`src/rtl/bus_initiator_pkg.sv`:
```
// bus_initiator_pkg: shared widths, FSM state type and FIFO request word for bus_initiator.
package bus_initiator_pkg;
    localparam int ADDR_W = 16;
    localparam int DATA_W = 32;

    typedef enum logic [1:0] {IDLE, ACCESS, RESP} state_e;

    typedef struct packed {
        logic              rw;
        logic [ADDR_W-1:0] addr;
        logic [DATA_W-1:0] wdata;
    } req_t;
endpackage

```
`src/rtl/bus_initiator_fifo.sv`:
```
// bus_initiator_fifo: synchronous FIFO of DEPTH elements of type T, async active-high reset.
// Ports: clk_i, rst_i; push_i/data_i write side (ignored when full);
//        pop_i/data_o read side (data_o shows the head, pop ignored when empty);
//        full_o, empty_o status.
module bus_initiator_fifo #(
    parameter int  DEPTH = 4,
    parameter type T     = logic [7:0]
) (
    input  logic clk_i,
    input  logic rst_i,
    input  logic push_i,
    input  T     data_i,
    input  logic pop_i,
    output T     data_o,
    output logic full_o,
    output logic empty_o
);
    localparam int AW = $clog2(DEPTH);

    T           mem_q [DEPTH];
    logic [AW:0] wr_q, rd_q;

    // Pointers carry one extra wrap bit so full and empty are distinguishable.
    assign empty_o = wr_q == rd_q;
    assign full_o  = (wr_q[AW] != rd_q[AW]) && (wr_q[AW-1:0] == rd_q[AW-1:0]);
    assign data_o  = mem_q[rd_q[AW-1:0]];

    always_ff @(posedge clk_i or posedge rst_i) begin
        if (rst_i) begin
            wr_q <= '0;
            rd_q <= '0;
        end else begin
            if (push_i && !full_o) wr_q <= wr_q + 1'b1;
            if (pop_i && !empty_o) rd_q <= rd_q + 1'b1;
        end
    end

    always_ff @(posedge clk_i) begin
        if (push_i && !full_o) mem_q[wr_q[AW-1:0]] <= data_i;
    end
endmodule

```
`src/rtl/bus_initiator.sv`:
```
// bus_initiator: queues valid/ready requests and runs them one at a time on the cs/rw/addr/data bus.
// Parameters: DEPTH request FIFO entries (power of two, >=2); TIMEOUT_CYCLES ACCESS cycle limit.
// Optional macro BUS_INITIATOR_TIMEOUT_EN: aborts an ACCESS with rsp_err after TIMEOUT_CYCLES.
// Ports: clk, reset (async active-high);
//        req_valid/req_ready/req_rw/req_addr/req_wdata upstream request port;
//        rsp_valid/rsp_ready/rsp_rdata/rsp_err upstream response port;
//        cs/rw/addr/data_out driven to the responder, data_in/ready returned from it.
module bus_initiator
    import bus_initiator_pkg::*;
#(
    parameter int DEPTH          = 4,
    parameter int TIMEOUT_CYCLES = 16
) (
    input  logic              clk,
    input  logic              reset,
    input  logic              req_valid,
    output logic              req_ready,
    input  logic              req_rw,
    input  logic [ADDR_W-1:0] req_addr,
    input  logic [DATA_W-1:0] req_wdata,
    output logic              rsp_valid,
    input  logic              rsp_ready,
    output logic [DATA_W-1:0] rsp_rdata,
    output logic              rsp_err,
    output logic              cs,
    output logic              rw,
    output logic [ADDR_W-1:0] addr,
    output logic [DATA_W-1:0] data_out,
    input  logic [DATA_W-1:0] data_in,
    input  logic              ready
);
    req_t   head;
    logic   full, empty, pop, tmo;
    state_e state_q, state_d;
    logic              cs_q, cs_d, rw_q, rw_d, err_q, err_d;
    logic [ADDR_W-1:0] addr_q, addr_d;
    logic [DATA_W-1:0] wdata_q, wdata_d, rdata_q, rdata_d;

    bus_initiator_fifo #(.DEPTH(DEPTH), .T(req_t)) u_fifo (
        .clk_i  (clk),
        .rst_i  (reset),
        .push_i (req_valid),
        .data_i ('{rw: req_rw, addr: req_addr, wdata: req_wdata}),
        .pop_i  (pop),
        .data_o (head),
        .full_o (full),
        .empty_o(empty)
    );

`ifdef BUS_INITIATOR_TIMEOUT_EN
    localparam int CW = $clog2(TIMEOUT_CYCLES + 1);
    logic [CW-1:0] cnt_q;
    // Counts ACCESS cycles; zero outside ACCESS so every access starts fresh.
    always_ff @(posedge clk or posedge reset) begin
        if (reset) cnt_q <= '0;
        else       cnt_q <= (state_q == ACCESS) ? cnt_q + 1'b1 : '0;
    end
    assign tmo = cnt_q == CW'(TIMEOUT_CYCLES - 1);
`else
    // Watchdog compiled out: a negative limit can never be configured, so this never fires.
    assign tmo = TIMEOUT_CYCLES < 0;
`endif

    assign req_ready = !full;
    assign rsp_valid = state_q == RESP;
    assign cs        = cs_q;
    assign rw        = rw_q;
    assign addr      = addr_q;
    assign data_out  = wdata_q;
    assign rsp_rdata = rdata_q;
    assign rsp_err   = err_q;

    always_comb begin
        state_d = state_q;
        cs_d    = cs_q;
        rw_d    = rw_q;
        addr_d  = addr_q;
        wdata_d = wdata_q;
        rdata_d = rdata_q;
        err_d   = err_q;
        pop     = 1'b0;
        case (state_q)
            IDLE: if (!empty) begin
                pop = 1'b1;
                if (head.addr[1:0] == 2'b00) begin
                    cs_d    = 1'b1;
                    rw_d    = head.rw;
                    addr_d  = head.addr;
                    wdata_d = head.rw ? '0 : head.wdata;
                    state_d = ACCESS;
                end else begin
                    err_d   = 1'b1;
                    rdata_d = '0;
                    state_d = RESP;
                end
            end
            // ready on the terminal watchdog cycle still completes normally.
            ACCESS: if (ready || tmo) begin
                cs_d    = 1'b0;
                rw_d    = 1'b0;
                addr_d  = '0;
                wdata_d = '0;
                rdata_d = (ready && rw_q) ? data_in : '0;
                err_d   = !ready;
                state_d = RESP;
            end
            RESP: state_d = rsp_ready ? IDLE : RESP;
            default: state_d = IDLE;
        endcase
    end

    always_ff @(posedge clk or posedge reset) begin
        if (reset) begin
            state_q <= IDLE;
            cs_q    <= 1'b0;
            rw_q    <= 1'b0;
            addr_q  <= '0;
            wdata_q <= '0;
            rdata_q <= '0;
            err_q   <= 1'b0;
        end else begin
            state_q <= state_d;
            cs_q    <= cs_d;
            rw_q    <= rw_d;
            addr_q  <= addr_d;
            wdata_q <= wdata_d;
            rdata_q <= rdata_d;
            err_q   <= err_d;
        end
    end
endmodule

```
`config.mk`:
```
export PLATFORM = asap7
export DESIGN_NAME = bus_initiator
export DESIGN_NICKNAME = d
export VERILOG_FILES = /design/src/rtl/bus_initiator_pkg.sv /design/src/rtl/bus_initiator_fifo.sv /design/src/rtl/bus_initiator.sv
export SDC_FILE = /design/constraint.sdc
export NUM_CORES = 1
export LEC_CHECK = 0
export ABC_AREA = 0
export BUFFER_PORTS_ARGS = -buffer_cell BUFx4_ASAP7_75t_R
export CAP_MARGIN = 25
export CORE_UTILIZATION = 50
export CORNER = TC
export CTS_CLUSTER_SIZE = 8
export DETAILED_ROUTE_END_ITERATION = 7
export HOLD_SLACK_MARGIN = 6.0
export PLACE_DENSITY = 0.75
export SLEW_MARGIN = 20
export SYNTH_ARGS = -nofsm -noshare
export SYNTH_HDL_FRONTEND = slang
export SYNTH_SLANG_ARGS = --single-unit
```
`constraint.sdc`:
```
# times in ps, capacitances in fF
create_clock -name clk -period 967 [get_ports clk]
set_clock_uncertainty 15 [all_clocks]
set_input_delay 193.4 -clock clk [delete_from_list [all_inputs] [get_ports clk]]
set_output_delay 193.4 -clock clk [all_outputs]
set_load 1 [all_outputs]
```
`asap7_excerpts/config.mk`:
```
# Excerpt of asap7/config.mk
# The design's config.mk overrides what is set with ?=.
export DONT_USE_CELLS          = *x1p*_ASAP7* *xp*_ASAP7*
export DONT_USE_CELLS          += SDF* ICG*
export PLACE_DENSITY ?= 0.60
export MIN_ROUTING_LAYER       ?= M2
export MIN_CLK_ROUTING_LAYER   ?= M4
export MAX_ROUTING_LAYER       ?= M7
```
`asap7_excerpts/tech.lef`:
```
# Excerpt of asap7/lef/asap7_tech_1x_201209.lef
LAYER M1
  TYPE ROUTING ;
  DIRECTION VERTICAL ;
  PITCH 0.036 ;
  WIDTH 0.018 ;
END M1
LAYER M2
  TYPE ROUTING ;
  DIRECTION HORIZONTAL ;
  WIDTH 0.018 ;
  PITCH 0.045 0.036 ;
END M2
LAYER M3
  TYPE ROUTING ;
  DIRECTION VERTICAL ;
  PITCH 0.036 ;
  WIDTH 0.018 ;
END M3
LAYER M4
  TYPE ROUTING ;
  DIRECTION HORIZONTAL ;
  PITCH 0.048 ;
  WIDTH 0.024 ;
END M4
LAYER M5
  TYPE ROUTING ;
  DIRECTION VERTICAL ;
  PITCH 0.048 ;
  WIDTH 0.024 ;
END M5
LAYER M6
  TYPE ROUTING ;
  DIRECTION HORIZONTAL ;
  PITCH 0.064 ;
  WIDTH 0.032 ;
END M6
LAYER M7
  TYPE ROUTING ;
  DIRECTION VERTICAL ;
  PITCH 0.064 ;
  WIDTH 0.032 ;
  TYPE ROUTING ;
  DIRECTION VERTICAL ;
END M7
# Excerpt of asap7/lef/asap7sc7p5t_28_R_1x_220121a.lef
SITE asap7sc7p5t
  CLASS CORE ;
  SIZE 0.054 BY 0.270 ;
END asap7sc7p5t
```
`asap7_excerpts/setRC.tcl`:
```
# Excerpt of asap7/setRC.tcl
# Resistance in kohm and capacitance in fF, per um of wire. Final timing uses extracted values instead.
set_layer_rc -layer M2 -resistance 4.62311E-02 -capacitance 1.84542E-01
set_layer_rc -layer M3 -resistance 3.63251E-02 -capacitance 1.53955E-01
set_layer_rc -layer M4 -resistance 2.03083E-02 -capacitance 1.89434E-01
set_layer_rc -layer M5 -resistance 1.93005E-02 -capacitance 1.71593E-01
set_layer_rc -layer M6 -resistance 1.18619E-02 -capacitance 1.76146E-01
set_layer_rc -layer M7 -resistance 1.25311E-02 -capacitance 1.47030E-01
set_wire_rc -signal -resistance 3.23151E-02 -capacitance 1.73323E-01
set_wire_rc -clock -resistance 5.13971E-02 -capacitance 1.44549E-01
```
`asap7_excerpts/cells.lib`:
```
/* Excerpt of the cell library that the flow read, with its values unchanged. Cells: for some kinds
   of gate, the type with the most instances after synthesis of the first run. It also covers part
   of the worst setup path after synthesis of the first run. Some of that path's arcs have their
   delay table, with only the index points near the path's slews and loads. Where several tables fit
   an arc's edges, the slowest sets its delay; tables that set no delay on this path are left out.
   All files have the units and conditions of the first. Everything else is left out. */
/* asap7/lib/NLDM/asap7sc7p5t_AO_RVT_TT_nldm_211120.lib.gz */
library (asap7sc7p5t_AO_RVT_TT_nldm_211120) {
  delay_model : table_lookup;
  capacitive_load_unit (1,ff);
  leakage_power_unit : "1pW";
  time_unit : "1ps";
  voltage_unit : "1V";
  nom_temperature : 25;
  nom_voltage : 0.7;
  operating_conditions (PVT_0P7V_25C) {
    process : 1;
    temperature : 25;
    voltage : 0.7;
  }
  lu_table_template (delay_template_7x7_x1) {
    variable_1 : input_net_transition;
    variable_2 : total_output_net_capacitance;
  }
  cell (AO221x1_ASAP7_75t_R) {
    area : 0.1458;
    pin (Y) {
      direction : output;
      function : "(A1 * A2) + (B1 * B2) + (C)";
      max_capacitance : 46.08;
      timing () {
        related_pin : "B2";
        timing_sense : positive_unate;
        timing_type : combinational;
        when : "(A1 * !A2 * B1 * !C)";
        cell_fall (delay_template_7x7_x1) {
          index_1 ("5, 10");
          index_2 ("1.44, 2.88, 5.76");
          values ( \
            "31.0842, 37.031, 47.3504", \
            "32.323, 38.2752, 48.5892" \
          );
        }
      }
    }
    pin (A1) {
      direction : input;
      capacitance : 0.47191;
    }
    pin (A2) {
      direction : input;
      capacitance : 0.437606;
    }
    pin (B1) {
      direction : input;
      capacitance : 0.517836;
    }
    pin (B2) {
      direction : input;
      capacitance : 0.484954;
    }
    pin (C) {
      direction : input;
      capacitance : 0.481658;
    }
  }
  cell (AOI21x1_ASAP7_75t_R) {
    area : 0.11664;
    pin (Y) {
      direction : output;
      function : "(!A1 * !B) + (!A2 * !B)";
      max_capacitance : 23.04;
      timing () {
        related_pin : "B";
        timing_sense : negative_unate;
        timing_type : combinational;
        when : "(A1 * !A2)";
        cell_rise (delay_template_7x7_x1) {
          index_1 ("5, 10, 20, 40");
          index_2 ("0.36, 0.72");
          values ( \
            "8.80199, 10.2761", \
            "10.3047, 11.7541", \
            "13.0771, 14.8806", \
            "16.8376, 19.17" \
          );
        }
      }
    }
    pin (A1) {
      direction : input;
      capacitance : 1.11252;
    }
    pin (A2) {
      direction : input;
      capacitance : 0.963289;
    }
    pin (B) {
      direction : input;
      capacitance : 1.13437;
    }
  }
}
/* asap7/lib/NLDM/asap7sc7p5t_INVBUF_RVT_TT_nldm_220122.lib.gz */
library (asap7sc7p5t_INVBUF_RVT_TT_nldm_211120) {
  lu_table_template (delay_template_7x7_x1) {
    variable_1 : input_net_transition;
    variable_2 : total_output_net_capacitance;
  }
  cell (BUFx2_ASAP7_75t_R) {
    area : 0.0729;
    pin (Y) {
      direction : output;
      function : "A";
      max_capacitance : 92.16;
      timing () {
        related_pin : "A";
        timing_sense : positive_unate;
        timing_type : combinational;
        cell_fall (delay_template_7x7_x1) {
          index_1 ("10, 20");
          index_2 ("1.44, 2.88, 5.76");
          values ( \
            "20.1543, 23.2247, 28.4881", \
            "23.8343, 26.8191, 32.0155" \
          );
        }
      }
    }
    pin (A) {
      direction : input;
      capacitance : 0.534279;
    }
  }
  cell (BUFx3_ASAP7_75t_R) {
    area : 0.08748;
    pin (Y) {
      direction : output;
      function : "A";
      max_capacitance : 92.16;
      timing () {
        related_pin : "A";
        timing_sense : positive_unate;
        timing_type : combinational;
        cell_fall (delay_template_7x7_x1) {
          index_1 ("20, 40, 80");
          index_2 ("1.44, 2.88, 5.76");
          values ( \
            "22.0225, 24.2364, 27.9728", \
            "28.2286, 30.5576, 34.4179", \
            "36.802, 39.3076, 43.3931" \
          );
        }
      }
    }
    pin (A) {
      direction : input;
      capacitance : 0.62959;
    }
  }
}
/* asap7/lib/NLDM/asap7sc7p5t_OA_RVT_TT_nldm_211120.lib.gz */
library (asap7sc7p5t_OA_RVT_TT_nldm_211120) {
  lu_table_template (delay_template_7x7_x1) {
    variable_1 : input_net_transition;
    variable_2 : total_output_net_capacitance;
  }
  cell (OA21x2_ASAP7_75t_R) {
    area : 0.10206;
    leakage_power () {
      value : 177.822;
    }
    pin (Y) {
      direction : output;
      function : "(A1 * B) + (A2 * B)";
      max_capacitance : 92.16;
      timing () {
        related_pin : "A1";
        timing_sense : positive_unate;
        timing_type : combinational;
        cell_fall (delay_template_7x7_x1) {
          index_1 ("20, 40");
          index_2 ("1.44, 2.88, 5.76");
          values ( \
            "27.6404, 31.1131, 36.8611", \
            "32.2388, 35.7356, 41.5246" \
          );
        }
      }
      timing () {
        related_pin : "A2";
        timing_sense : positive_unate;
        timing_type : combinational;
        cell_fall (delay_template_7x7_x1) {
          index_1 ("10, 20");
          index_2 ("1.44, 2.88");
          values ( \
            "25.1128, 28.5773", \
            "28.2634, 31.7266" \
          );
        }
      }
    }
    pin (A1) {
      direction : input;
      capacitance : 0.554684;
    }
    pin (A2) {
      direction : input;
      capacitance : 0.584891;
    }
    pin (B) {
      direction : input;
      capacitance : 0.572654;
    }
  }
}
/* asap7/lib/NLDM/asap7sc7p5t_SEQ_RVT_TT_nldm_220123.lib */
library (asap7sc7p5t_SEQ_RVT_TT_nldm_220123) {
  cell (DFFHQNx1_ASAP7_75t_R) {
    area : 0.2916;
    leakage_power () {
      value : 229.737;
    }
    pin (QN) {
      direction : output;
      function : "IQN";
      max_capacitance : 46.08;
    }
    pin (CLK) {
      direction : input;
      capacitance : 0.474736;
    }
    pin (D) {
      direction : input;
      capacitance : 0.558822;
    }
    ff (IQN,IQNN) {
      clocked_on : "CLK";
      next_state : "!D";
    }
  }
}
/* asap7/lib/NLDM/asap7sc7p5t_SIMPLE_RVT_TT_nldm_211120.lib.gz */
library (asap7sc7p5t_SIMPLE_RVT_TT_nldm_211120) {
  lu_table_template (delay_template_7x7_x1) {
    variable_1 : input_net_transition;
    variable_2 : total_output_net_capacitance;
  }
  cell (NAND2x1_ASAP7_75t_R) {
    area : 0.08748;
    leakage_power () {
      value : 91.2355;
    }
    pin (Y) {
      direction : output;
      function : "(!A) + (!B)";
      max_capacitance : 46.08;
      timing () {
        related_pin : "B";
        timing_sense : negative_unate;
        timing_type : combinational;
        cell_fall (delay_template_7x7_x1) {
          index_1 ("5, 10, 20");
          index_2 ("0.72, 1.44, 2.88");
          values ( \
            "6.5223, 8.65977, 12.8212", \
            "8.14373, 10.2745, 14.4145", \
            "10.2158, 13.1088, 17.7457" \
          );
        }
      }
    }
    pin (A) {
      direction : input;
      capacitance : 0.990183;
    }
    pin (B) {
      direction : input;
      capacitance : 0.990331;
    }
  }
}
```
The excerpt's cells in the synthesized netlist of the first run
{"cell_type": "OA21x2", "count": 209, "area_um2": 21.331}
{"cell_type": "DFFHQNx1", "count": 196, "area_um2": 57.154}
{"cell_type": "NAND2x1", "count": 196, "area_um2": 17.146}
{"cell_type": "BUFx2", "count": 82, "area_um2": 5.978}
{"cell_type": "AOI21x1", "count": 32, "area_um2": 3.732}
{"cell_type": "BUFx3", "count": 13, "area_um2": 1.137}
{"cell_type": "AO221x1", "count": 5, "area_um2": 0.729}
{"cell_type": "types not in the excerpt (25)", "count": 647, "area_um2": 82.260}
{"cell_type": "total", "count": 1380, "area_um2": 189.467}

Slew, load and delay along the worst setup path after synthesis of the first run
Ideal clock, no wire load.
{"block": "synth_launch", "kind": "input to register", "input_arrival_ps": 193.4}
{"cell_type": "NAND2x1", "pins": "B->Y", "edges": "rise->fall", "in_slew_ps": 0.0, "fanout": 2, "load_cap_fF": 1.60, "arc_delay_ps": 7.5}
{"cell_type": "OA21x2", "pins": "A2->Y", "edges": "fall->fall", "in_slew_ps": 15.1, "fanout": 1, "load_cap_fF": 0.48, "arc_delay_ps": 24.4}
{"cell_type": "AO221x1", "pins": "B2->Y", "edges": "fall->fall", "in_slew_ps": 8.2, "fanout": 4, "load_cap_fF": 2.74, "arc_delay_ps": 37.2}
{"cell_type": "BUFx3", "pins": "A->Y", "edges": "fall->fall", "in_slew_ps": 25.3, "fanout": 10, "load_cap_fF": 5.30, "arc_delay_ps": 29.1}
{"cell_type": "BUFx2", "pins": "A->Y", "edges": "fall->fall", "in_slew_ps": 16.8, "fanout": 10, "load_cap_fF": 5.55, "arc_delay_ps": 30.5}
{"cell_type": "OA21x2", "pins": "A1->Y", "edges": "fall->fall", "in_slew_ps": 23.0, "fanout": 1, "load_cap_fF": 1.13, "arc_delay_ps": 27.6}
{"cell_type": "AOI21x1", "pins": "B->Y", "edges": "fall->rise", "in_slew_ps": 10.6, "fanout": 1, "load_cap_fF": 0.56, "arc_delay_ps": 11.3}
{"block": "synth_path_end", "arrival_time_ps": 361.0, "t_required_ps": 926.5, "slack_ps": 565.5}

==> summary by stage, run 1 <==
Synthesis
The register bit total from synthesis is 287. The synthesized netlist contains 32 unique library cells. The commonest cells after synthesis are OA21x2, DFFHQNx1, NAND2x1, INVx1, DFFASRHQNx1. The top cell type by area accounts for between 30% and 40% of the synthesized area.

Dividing the synthesized area by the synthesized cell count gives around 0.14 sq um. The synthesized netlist cell count is 1,380. For this run, the number of Yosys warnings is 1. Of all cell types, the one taking the most synthesized area is DFFHQNx1. By instance count, the leading cell after synthesis is OA21x2.

The fraction of synthesis flops using an asynchronous set or reset pin is 31.7%. The top flip-flop cell by instance count after synthesis is DFFHQNx1. In this run the cell area of the synthesized design comes to 189 sq um. The sequential element share of the synthesized area is 48.4%. Sorting the synthesized cells by area gives the leading types as DFFHQNx1, DFFASRHQNx1, OA21x2, NAND2x1, OA211x2.

STA
Setup repair after global routing left no endpoint under its margin. The final-layout setup total negative slack is 0 ps. The final worst-path cycle share is 62.6%. Static timing analysis puts the maximum clock frequency at 1.65 GHz.

The max-slew violation count is 0. The final hold violation count came to 0. Hold is met by between 40 and 50 ps. The worst pin sits at a relative slew slack of around a quarter. Counting I/O delays and the setup requirement, the final critical path takes about 610 ps. The slew of the pin with the lowest slew margin is 244 ps. Setup violations remaining at the end of the flow were counted as 0.

Clock tree
For this design, the CTS-stage hold fixing added 0 buffers. The root cell of the clock tree is BUFx4. Clock-pin slew was measured on the worst setup and hold paths at roughly 14 ps.

For the worst-skew pair, the clock arrives at the later sink with an insertion delay of 97 ps. For this design, the sink count on the clock tree is 287. No sink is reached through more buffers than the 3 on the longest clock path. The total of cells resized after clock tree synthesis is 0. Once the clock tree was built, the setup fixing pass inserted 0 buffers. The H-tree was split into 2 levels. Clock tree synthesis inserted a total of 41 buffers. The CTS tree is built.

Routing
After detailed routing, the average wire length per cell comes to 2.16 microns. For this run, the detailed router's first-pass iteration total came to 5. The via total after detailed routing is 12,701.

Wires add up to 3780 microns. The DRC violations left is 0. Dividing the detail-routed via count by the number of cells gives 7.25. Once detail routing completed, the nets flagged for antenna violations numbered 0. The number of violations reported at the end of detailed-routing iteration 0 is 323.

Power
The power per cell area is 9300 nW/um^2. The overall power is between 2 and 2.5 mW. The worst supply voltage drop on vdd is about 4800 uV.

In this run the static leakage power is about 170 nW.

Floorplan
The cell row count is 71. The overall die area is 461 sq um. The starting density of the core is 50.8%. The width of the die is 21.5 microns. The area inside the core boundary is 373 sq um. The die height is 21.5 microns.

In this run the count of I/O pins placed on the die edge is 171.

Global routing
The global routing usage summed across all routing layers is roughly a tenth. The number of global-route vias before repair came to approximately 12,000. For this run the aggregate overflow at the end of global routing stands at 0. Entering global routing, the biggest net connects 187 pins. The global-route wire length before repair is just under 6000 microns.

Critical path
The data required time at the worst endpoint is just over 1000 ps. Data on the critical path arrives at its endpoint at 670 ps. In this run the worst path has a maximum fanout of 64. The worst setup path is captured at a flop. The start-to-end type of the worst setup path is reg -> reg. STA classifies the critical path startpoint as a flop.

Job
The total of max-cap violations is 0.

Hold path
The path class of the tightest hold or removal check is reg -> reg.

Cells and area
From synthesis to final layout, the design area changed by 14.0%. The share of cells above drive strength 1 is 36.6%. In the final design database the tool counted 1,677 nets. The number of diodes added for antenna fixing is 0. The count of cells in the finished layout, fillers not included, comes to 1,751.

Placement
The routability congestion estimate from global placement is 0.537. The number of cells after detailed placement is around 1,700. The half-perimeter wire length of the detailed placement result is 2400 microns. The count of buffers added on input and output ports is between 150 and 200.

Status
The flow ran to the end, and the final reports show no timing, DRC or antenna violations.
==> worst max-delay path, stage by stage, from the launching register on <==
cell	delay, ps
DFFASRHQNx1	93
XOR2x1	45
OA31x2	98
NAND3x2	143
BUFx6f	64
OA21x2	47
==> cells by family after synthesis <==
logic type / share of synthesized area, %
buffers and inverters: 8.85
AOI/OAI and AO/OA: 28.8
other: 0.0231
DFF: 48.4
and+or+nand+nor: 13.4
xor gates and xnor gates: 0.600
==> layer usage <==
metal  share of wire (%)  global-route usage (%)  wire [microns]  vias to the layer above
M7                     0                       0               0                        -
M6                     0                       0               0                        0
M5                   3.3                    2.44             124                        0
M4                    11                    2.83             429                      137
M3                    47                    19.2            1770                      761
M2                    39                    23.8            1450                     6898
M1                     -                       -               -                     4905
==> metrics by stage <==
step           cell area (sq um)  setup slack [ps]  util, %
5_1_grt                      216               349     58.0
6_report                     216               362     58.0
4_1_cts                      216               375     57.9
3_5_place_dp                 207               306     55.7
3_3_place_gp                 207               310     55.7
2_1_floorplan                193               519        -
==> area by class of cell <==
type | count | area (sq um)
fillers | 1938 | 157
well taps | 142 | 4.14
tie cells | 91 | 3.98
clock buffers | 59 | 8.12
flip-flops and latches | 287 | 91.6
clock inverters | 2 | 0.146
repair buffers | 185 | 19.0
multi-input cells | 805 | 81.0
inverters | 180 | 7.92
==> cells in the final DEF (no fill, tap or decap), drive strengths merged <==
cell         n
BUF        244
OA21       209
NAND2      196
DFFHQN     196
INV        182
AO21       106
DFFASRHQN   91
TIEHI       91
OA211       89
NOR2        56
AO32        34
OAI21       33
AOI21       32
OR3         15
AND2         6
OR2          5
AO221        5
XNOR2        4
AND3         3
XOR2         3
AND4         2
AOI211       2
NAND3        2
AO31         1
OA31         1
OA22         1
==> state kept, by name, summed over array words and instances (netlist names) <==
signal and flops:
u_fifo.mem_q 196, data_out 32, rsp_rdata 32, addr 16
u_fifo.rd_q 3, u_fifo.wr_q 3, state_q 2, cs 1
rsp_err 1, rw 1
==> final timing paths <==
kind                                            start                       endpoint  slack (ps)  depth (start not counted)
max                        u_fifo.wr_q[0]$_DFFE_PP0P_  u_fifo.mem_q[1][26]$_DFFE_PP_         362                          5
min                               rsp_err$_DFFE_PP0P_            rsp_err$_DFFE_PP0P_          44                          1
max reg2reg                u_fifo.wr_q[0]$_DFFE_PP0P_  u_fifo.mem_q[1][26]$_DFFE_PP_         362                          5
min reg2reg                       rsp_err$_DFFE_PP0P_            rsp_err$_DFFE_PP0P_          44                          1
max in group asynchronous                       reset           addr[13]$_DFFE_PP0P_         693                          3
min in group asynchronous                       reset       data_out[25]$_DFFE_PP0P_         103                          2
==> power breakdown <==
part | switching (mW) | internal, mW | total (mW)
clock | 0.121 | 0.153 | 0.274
combinational | 0.488 | 0.515 | 1.00
sequential | 0.102 | 0.629 | 0.732
total | 0.712 | 1.30 | 2.01
No activity file was read; power rests on OpenSTA's default activity.
==> run 2, diff against run 1 <==
clock period = 610 ps   (was 967 ps; I/O delays follow)
==> run 2 against run 1 <==
First-iteration DRC count fell by 1.2%. Combinational power rose by 60%. Routed wire length rose by 0.61%. Sequential cell count did not move. Cell count rose by 0.86%. Core utilization rose by 0.37 points. Sequential share of layout area fell by 0.27 points. Die area did not move. Critical endpoint is now rsp_rdata[0]$_DFFE_PP0P_. Global-route usage rose by 0.099 points.
==> summary by stage, run 2 (synthesis gave the netlist of run 1 again) <==
Floorplan
The number of top-level design ports is 171. The floorplan step defined a die boundary enclosing between 400 and 500 sq um. From left edge to right edge, the die measures 21.5 microns. The area inside the core boundary is approximately 370 sq um. The floorplan has 71 rows. The starting density of the core is 50.8%.

The die height is 21.5 microns.

Critical path
Grouping stages by cell kind, the critical path spends the most delay in compound AO/OA/AOI/OAI gates. The worst-case register-to-register setup slack is 146 ps. At the worst endpoint, the required time is between 600 and 700 ps. In this run the critical register-to-register path is launched from u_fifo.rd_q[0]$_DFFE_PP0P_. The number of buffers and inverters on the critical path is 2. The largest individual stage delay along the critical path comes from the cell AO21x1.

The worst setup path is of the reg -> reg kind. The critical path runs through a total of 6 cells. The cell repeated most along the worst path is AO21x1. The stage delay of the slowest cell on the critical path is 97 ps. The critical-path maximum fanout is 33. The capturing point of the worst reg2reg path is rsp_rdata[0]$_DFFE_PP0P_. For the worst setup path, the data arrival time is ~520 ps.

The nature of the critical path endpoint is a flop. The logic depth of the worst register-to-register path is 6. Following the worst setup path forward leads to its endpoint at rsp_rdata[0]$_DFFE_PP0P_. In this run the worst setup path begins at u_fifo.rd_q[0]$_DFFE_PP0P_. The worst setup path is launched from a flop. The critical path goes through BUFx3 -> INVx2 -> AO21x1 -> AO21x1 -> AO21x1 -> AO32x1.

Status
The run finished with clean final reports.

Clock tree
The clock sink total is 287. The maximum buffer depth of the clock tree is 3. Counting the buffers created by CTS gives 41.

At the later pin of the worst-skew pair, clock insertion delay measures 97 ps. Clock-pin slew was measured on the worst setup and hold paths at around 14 ps. In this run the post-CTS setup repair buffer count came out at 0. The H-tree was split into 2 levels. The total of hold buffers inserted after clock tree synthesis is 0.

The total of cells resized after clock tree synthesis is 0. The CTS tree is built. CTS placed an instance of BUFx4 at the clock tree root.

Placement
Timing analysis after detailed placement gives a worst setup slack of 158 ps. The count of buffers added on input and output ports is 170. The routability congestion estimate from global placement is 0.532.

The half-perimeter wire length of the detailed placement result is 2420 microns. Including well taps, the total number of placed cells is 1,699. The placed standard-cell area is 208 sq um.

Job
The tool flagged a number of max-cap violations equal to 0.

Routing
The number of nets still failing antenna checks after routing is 0. The total wire length is 3800 microns. The detailed router finished its first iteration with 319 violations.

After detailed routing, the number of remaining DRC violations is 0. The routed layout has 12,825 vias. The final routed wire length divided by cell count is 2.15 microns. The post-detailed-route via-to-cell ratio is 7.26. For this run, the detailed router's first-pass iteration total came to 6.

Global routing
The global-route congestion overflow total is 0. The global-route wire length before repair is 5990 microns. The pin count of the biggest net entering global routing is 146.

The number of global-route vias before repair was ~12,000. Global routing used 9.93% of the available tracks.

Cells and area
Leaving out fill and tap cells, the most frequent cell in the layout is OA21x2. The design area is 217 sq um. The final net count is 1,686. Once layout is complete, the utilization of the core stands at roughly three fifths.

For this run, the number of standard cells in the final layout without fillers is 1,766. In the final layout, the share of cells above drive strength 1 is 37.2%. 0 antenna diodes ended up in the layout. The number of flip-flops in the largest register is about 200.

The filler cells instantiated in the layout total between 1,500 and 2,000. Compared with the post-synthesis result, the final layout area differs by 14.7%. The top cell types in the final layout, fill and taps aside, are OA21x2, NAND2x1, DFFHQNx1.

Hold path
The tightest min-delay check is of the in -> reg type.

Power
The overall power is 3.21 mW. The worst supply voltage drop on vdd is 6570 uV. For this design the ratio of total power to cell area is ~15,000 nW/um^2. The leakage power figure is 170 nW.

STA
The maximum operating frequency is 2.15 GHz. The tightest slew margin relative to the limit is 30.3%. Setup repair after global routing left no endpoint under its margin.

The routed design could run at a clock period as short as 464 ps. Dividing the final minimum period by the clock period gives 76.1%. The final-layout setup total negative slack is 0 ps.

The max-slew violation count is 0. Setup violations remaining at the end of the flow were counted as 0. On the final layout, the worst hold slack is 41.2 ps. The slew of the pin with the lowest slew margin is 223 ps.

The final hold violation count is 0. The worst path setup slack after routing is 146 ps.
run 2: worst min path at each step:
stage / depth (start not counted) / endpoint / startpoint / slack, ps
after global placement: 1 / rsp_err$_DFFE_PP0P_ / rsp_err$_DFFE_PP0P_ / 44
after CTS: 2 / state_q[1]$_DFFE_PP0P_ / ready / 36
after detailed placement: 1 / rsp_err$_DFFE_PP0P_ / rsp_err$_DFFE_PP0P_ / 44
final: 2 / state_q[1]$_DFFE_PP0P_ / ready / 41
after floorplan: 1 / rsp_err$_DFFE_PP0P_ / rsp_err$_DFFE_PP0P_ / 41
after global routing: 2 / state_q[1]$_DFFE_PP0P_ / ready / 32
run 2: layout make-up:
type / instances / area (sq um) / share of cell area [%]
Clock buffer: 66 / 8.84 / 4.06
Clock inverter: 1 / 0.0729 / 0.0335
Inverter: 180 / 7.92 / 3.64
Multi-Input combinational cell: 805 / 81.0 / 37.3
Sequential cell: 287 / 91.6 / 42.2
Tap cell: 142 / 4.14 / 1.91
Tie cell: 91 / 3.98 / 1.83
Timing Repair Buffer: 194 / 19.7 / 9.08
run 2: power by group:
group / internal [mW] / switching [mW]
sequential: 0.997 / 0.160
clock: 0.261 / 0.196
combinational: 0.820 / 0.776
total: 2.08 / 1.13
run 2: per-layer routing:
metal  wire, microns  GRT usage (%)  up-vias
M6                 0              0        0
M4               459           3.16      138
M3              1730           18.9      794
M5               138           2.68        0
M1                 -              -     4930
M2              1470           24.1     6963
M7                 0              0        -
==> run 3, diff against run 2 <==
clock period = 440 ps   (was 610 ps; I/O delays follow)
==> run 3 against run 2 <==
Sequential power grew 39%. Critical endpoint is now req_ready. Die area unchanged. Routed wire length is 4.2% higher. Critical path depth down 3. Non-clock buffer count grew 91. Via count is 3.3% higher. Total power grew 40%. Sequential share of layout area is 1.4 points lower.
==> summary by stage, run 3 (synthesis gave the netlist of run 1 again) <==
Status
The flow ran to the end, and the final reports show no timing, DRC or antenna violations.

Placement
The congestion estimate from routability-driven global placement came to 0.554. The number of cells after detailed placement is 1,707. The number of buffers added on ports is 170. After detailed placement, the total cell area comes to 210 sq um. The worst setup slack after placement is 51.5 ps. The half-perimeter wire length of the detailed placement result is between 2000 and 3000 microns.

Routing
The total length of routed M3 wires is ~1900 microns. After detailed routing, the number of remaining DRC violations is 0. The final routed wire length divided by cell count is 2.13 microns. The total length of routed M4 wires is 460 microns. For this run, the detailed router's first-pass iteration total came to 4.

After the first detailed-routing iteration, the DRC count stood at 374. The number of nets still failing antenna checks after routing is 0. The post-detailed-route via-to-cell ratio is roughly 7.1. For this block, wires on M2 add up to 1510 microns. The final layout contains routed wiring with a total length of ~4000 microns. The routed layout has 13,248 vias.

Cells and area
The layout has 1,934 filler cells. Across the whole layout, storage elements account for 91.6 sq um. The number of flip-flops in the largest register is 196. The share of cells above drive strength 1 is 40.6%.

The library cells used most frequently in the layout, excluding fill and tap cells, are OA21x2, NAND2x1, DFFHQNx1. The final net count is 1,777. The leading cell type in the layout, fill and taps excluded is OA21x2. The number of cells in the finished layout apart from fillers is 1,859.

The area of the multi-input gates is 81.0 sq um. The number of diodes added for antenna fixing is 0. The area growth from synthesis to layout is 18.6%.

After routing the design area is between 200 and 250 sq um.

STA
The shortest period the worst path allows is 412 ps. The worst path setup slack after routing is ~28 ps. The setup-violating endpoint count in the final report is 0. The tightest slew margin relative to the limit is 32.7%. The maximum operating frequency is 2.43 GHz. The slew of the pin with the lowest slew margin is 215 ps.

Hold is met by 16.2 ps. Setup repair after global routing left no endpoint under its margin. Summed over all failing endpoints, the final setup total negative slack is 0 ps. The max-slew violation count came to 0.

The final worst-path cycle share is 93.6%. The final hold violation count is 0.

Power
For this design the ratio of total power to cell area is about 20,000 nW/um^2. IR analysis of the VDD net gives a maximum drop of 7220 uV. The leakage power figure is 178 nW.

Critical path
Of all nets on the critical path, the largest fanout is 10. Traced cell by cell, the critical path runs through XOR2x1 -> OR3x1 -> BUFx4. The largest single stage delay on the critical path is 94 ps. The endpoint identified for the worst register-to-register timing path is data_out[0]$_DFFE_PP0P_. The sort of element at the start of the critical path is a flop. The start-to-end type of the worst setup path is reg -> out.

The data arrival time of the worst path is about 300 ps. The data required time at the worst endpoint is 337 ps. Among all stages on the critical path, the largest delay is contributed by DFFASRHQNx1. The worst setup path is captured at a primary output. The launch instance of the worst register-to-register path is u_fifo.rd_q[0]$_DFFE_PP0P_. The worst register-to-register path has a depth of 6. The setup check on the worst reg-to-reg path leaves a slack of 45 ps.

Floorplan
The number of top-level design ports is between 150 and 200. In this run the vertical extent of the chip is about 21 microns. The overall die area is 461 sq um. The width of the die is 21.5 microns. The area inside the core boundary is between 300 and 400 sq um. The cell row count is 71. The starting density of the core is 50.8%.

Clock tree
The H-tree level count is 2. The CTS tree is built. The tree built by TritonCTS fans out to 287 sinks. The number of buffers created by CTS is 41. Clock-pin slew was measured on the worst setup and hold paths at 15 ps. Clock tree synthesis selected as its root buffer the cell BUFx4.

The total of cells resized after clock tree synthesis is 0. At the later pin of the worst-skew pair, clock insertion delay measures between 90 and 100 ps. The clock passes through at most 3 buffers.

Hold path
The worst min-delay path endpoint is state_q[1]$_DFFE_PP0P_. The tightest min-delay check is of the in -> reg type. The worst hold path depth is 3.

The beginning of the worst hold path is rsp_ready.

Global routing
The global routing usage summed across all routing layers is 10.3%. The pin count of the biggest net entering global routing is 74. The global-route congestion overflow total is 0. The global-route wire length before repair is 6170 microns.

The number of global-route vias before repair is 11,871.

Job
Across the run, the number of max-cap violations was 0.
## run 3: cell type report
type,instances,share of cell area [%]
multi-input cells,805,36.1
repair buffers,285,12.0
tie cells,91,1.77
well taps,142,1.84
inverters,180,3.52
clock inverters,1,0.0324
clock buffers,68,4.00
flip-flops and latches,287,40.8
## run 3: metrics by stage
step / utilization, % / power (mW)
after floorplan: - / 3.53
after global placement: 56.2 / 3.83
after detailed placement: 56.2 / 3.86
after CTS: 59.8 / 4.50
after global routing: 60.3 / 4.65
final: 60.3 / 4.49
## run 3: where the power goes
group / switching (mW) / internal [mW] / total, mW / leakage (nW)
clock: 0.270 / 0.366 / 0.636 / 11.5
sequential: 0.230 / 1.38 / 1.61 / 59.9
combinational: 1.09 / 1.16 / 2.24 / 107
## run 3: how the worst max path moves through the flow
stage | from | to | slack [ps]
3_5_place_dp | u_fifo.rd_q[0]$_DFFE_PP0P_ | data_out[10]$_DFFE_PP0P_ | 51
2_1_floorplan | reset | addr[0]$_DFFE_PP0P_ | 97
6_report | u_fifo.rd_q[0]$_DFFE_PP0P_ | req_ready | 28
4_1_cts | u_fifo.rd_q[0]$_DFFE_PP0P_ | req_ready | 25
3_3_place_gp | u_fifo.rd_q[0]$_DFFE_PP0P_ | data_out[11]$_DFFE_PP0P_ | 52
5_1_grt | u_fifo.rd_q[0]$_DFFE_PP0P_ | req_ready | 15
## run 3: timing repair
action	in CTS	in global routing
hold endpoints to repair	65	87
setup buffers	0	0
hold buffers	57	26
## run 3: critical path, delay by kind of cell, from the launching register on
kind / cells / cell delay, ps
buffers and inverters: 1 / 30
and+or+nand+nor: 1 / 41
xor gates and xnor gates: 1 / 47
DFF: 1 / 94
## run 3: metal layers
| metal | track usage (%) | share of wire (%) | vias to the layer above |
|---|---|---|---|
| M7 | 0 | 0 | - |
| M6 | 0 | 0 | 0 |
| M5 | 2.29 | 2.7 | 0 |
| M4 | 2.53 | 12 | 137 |
| M3 | 20.3 | 47 | 809 |
| M2 | 25.3 | 38 | 7190 |
| M1 | - | - | 5112 |
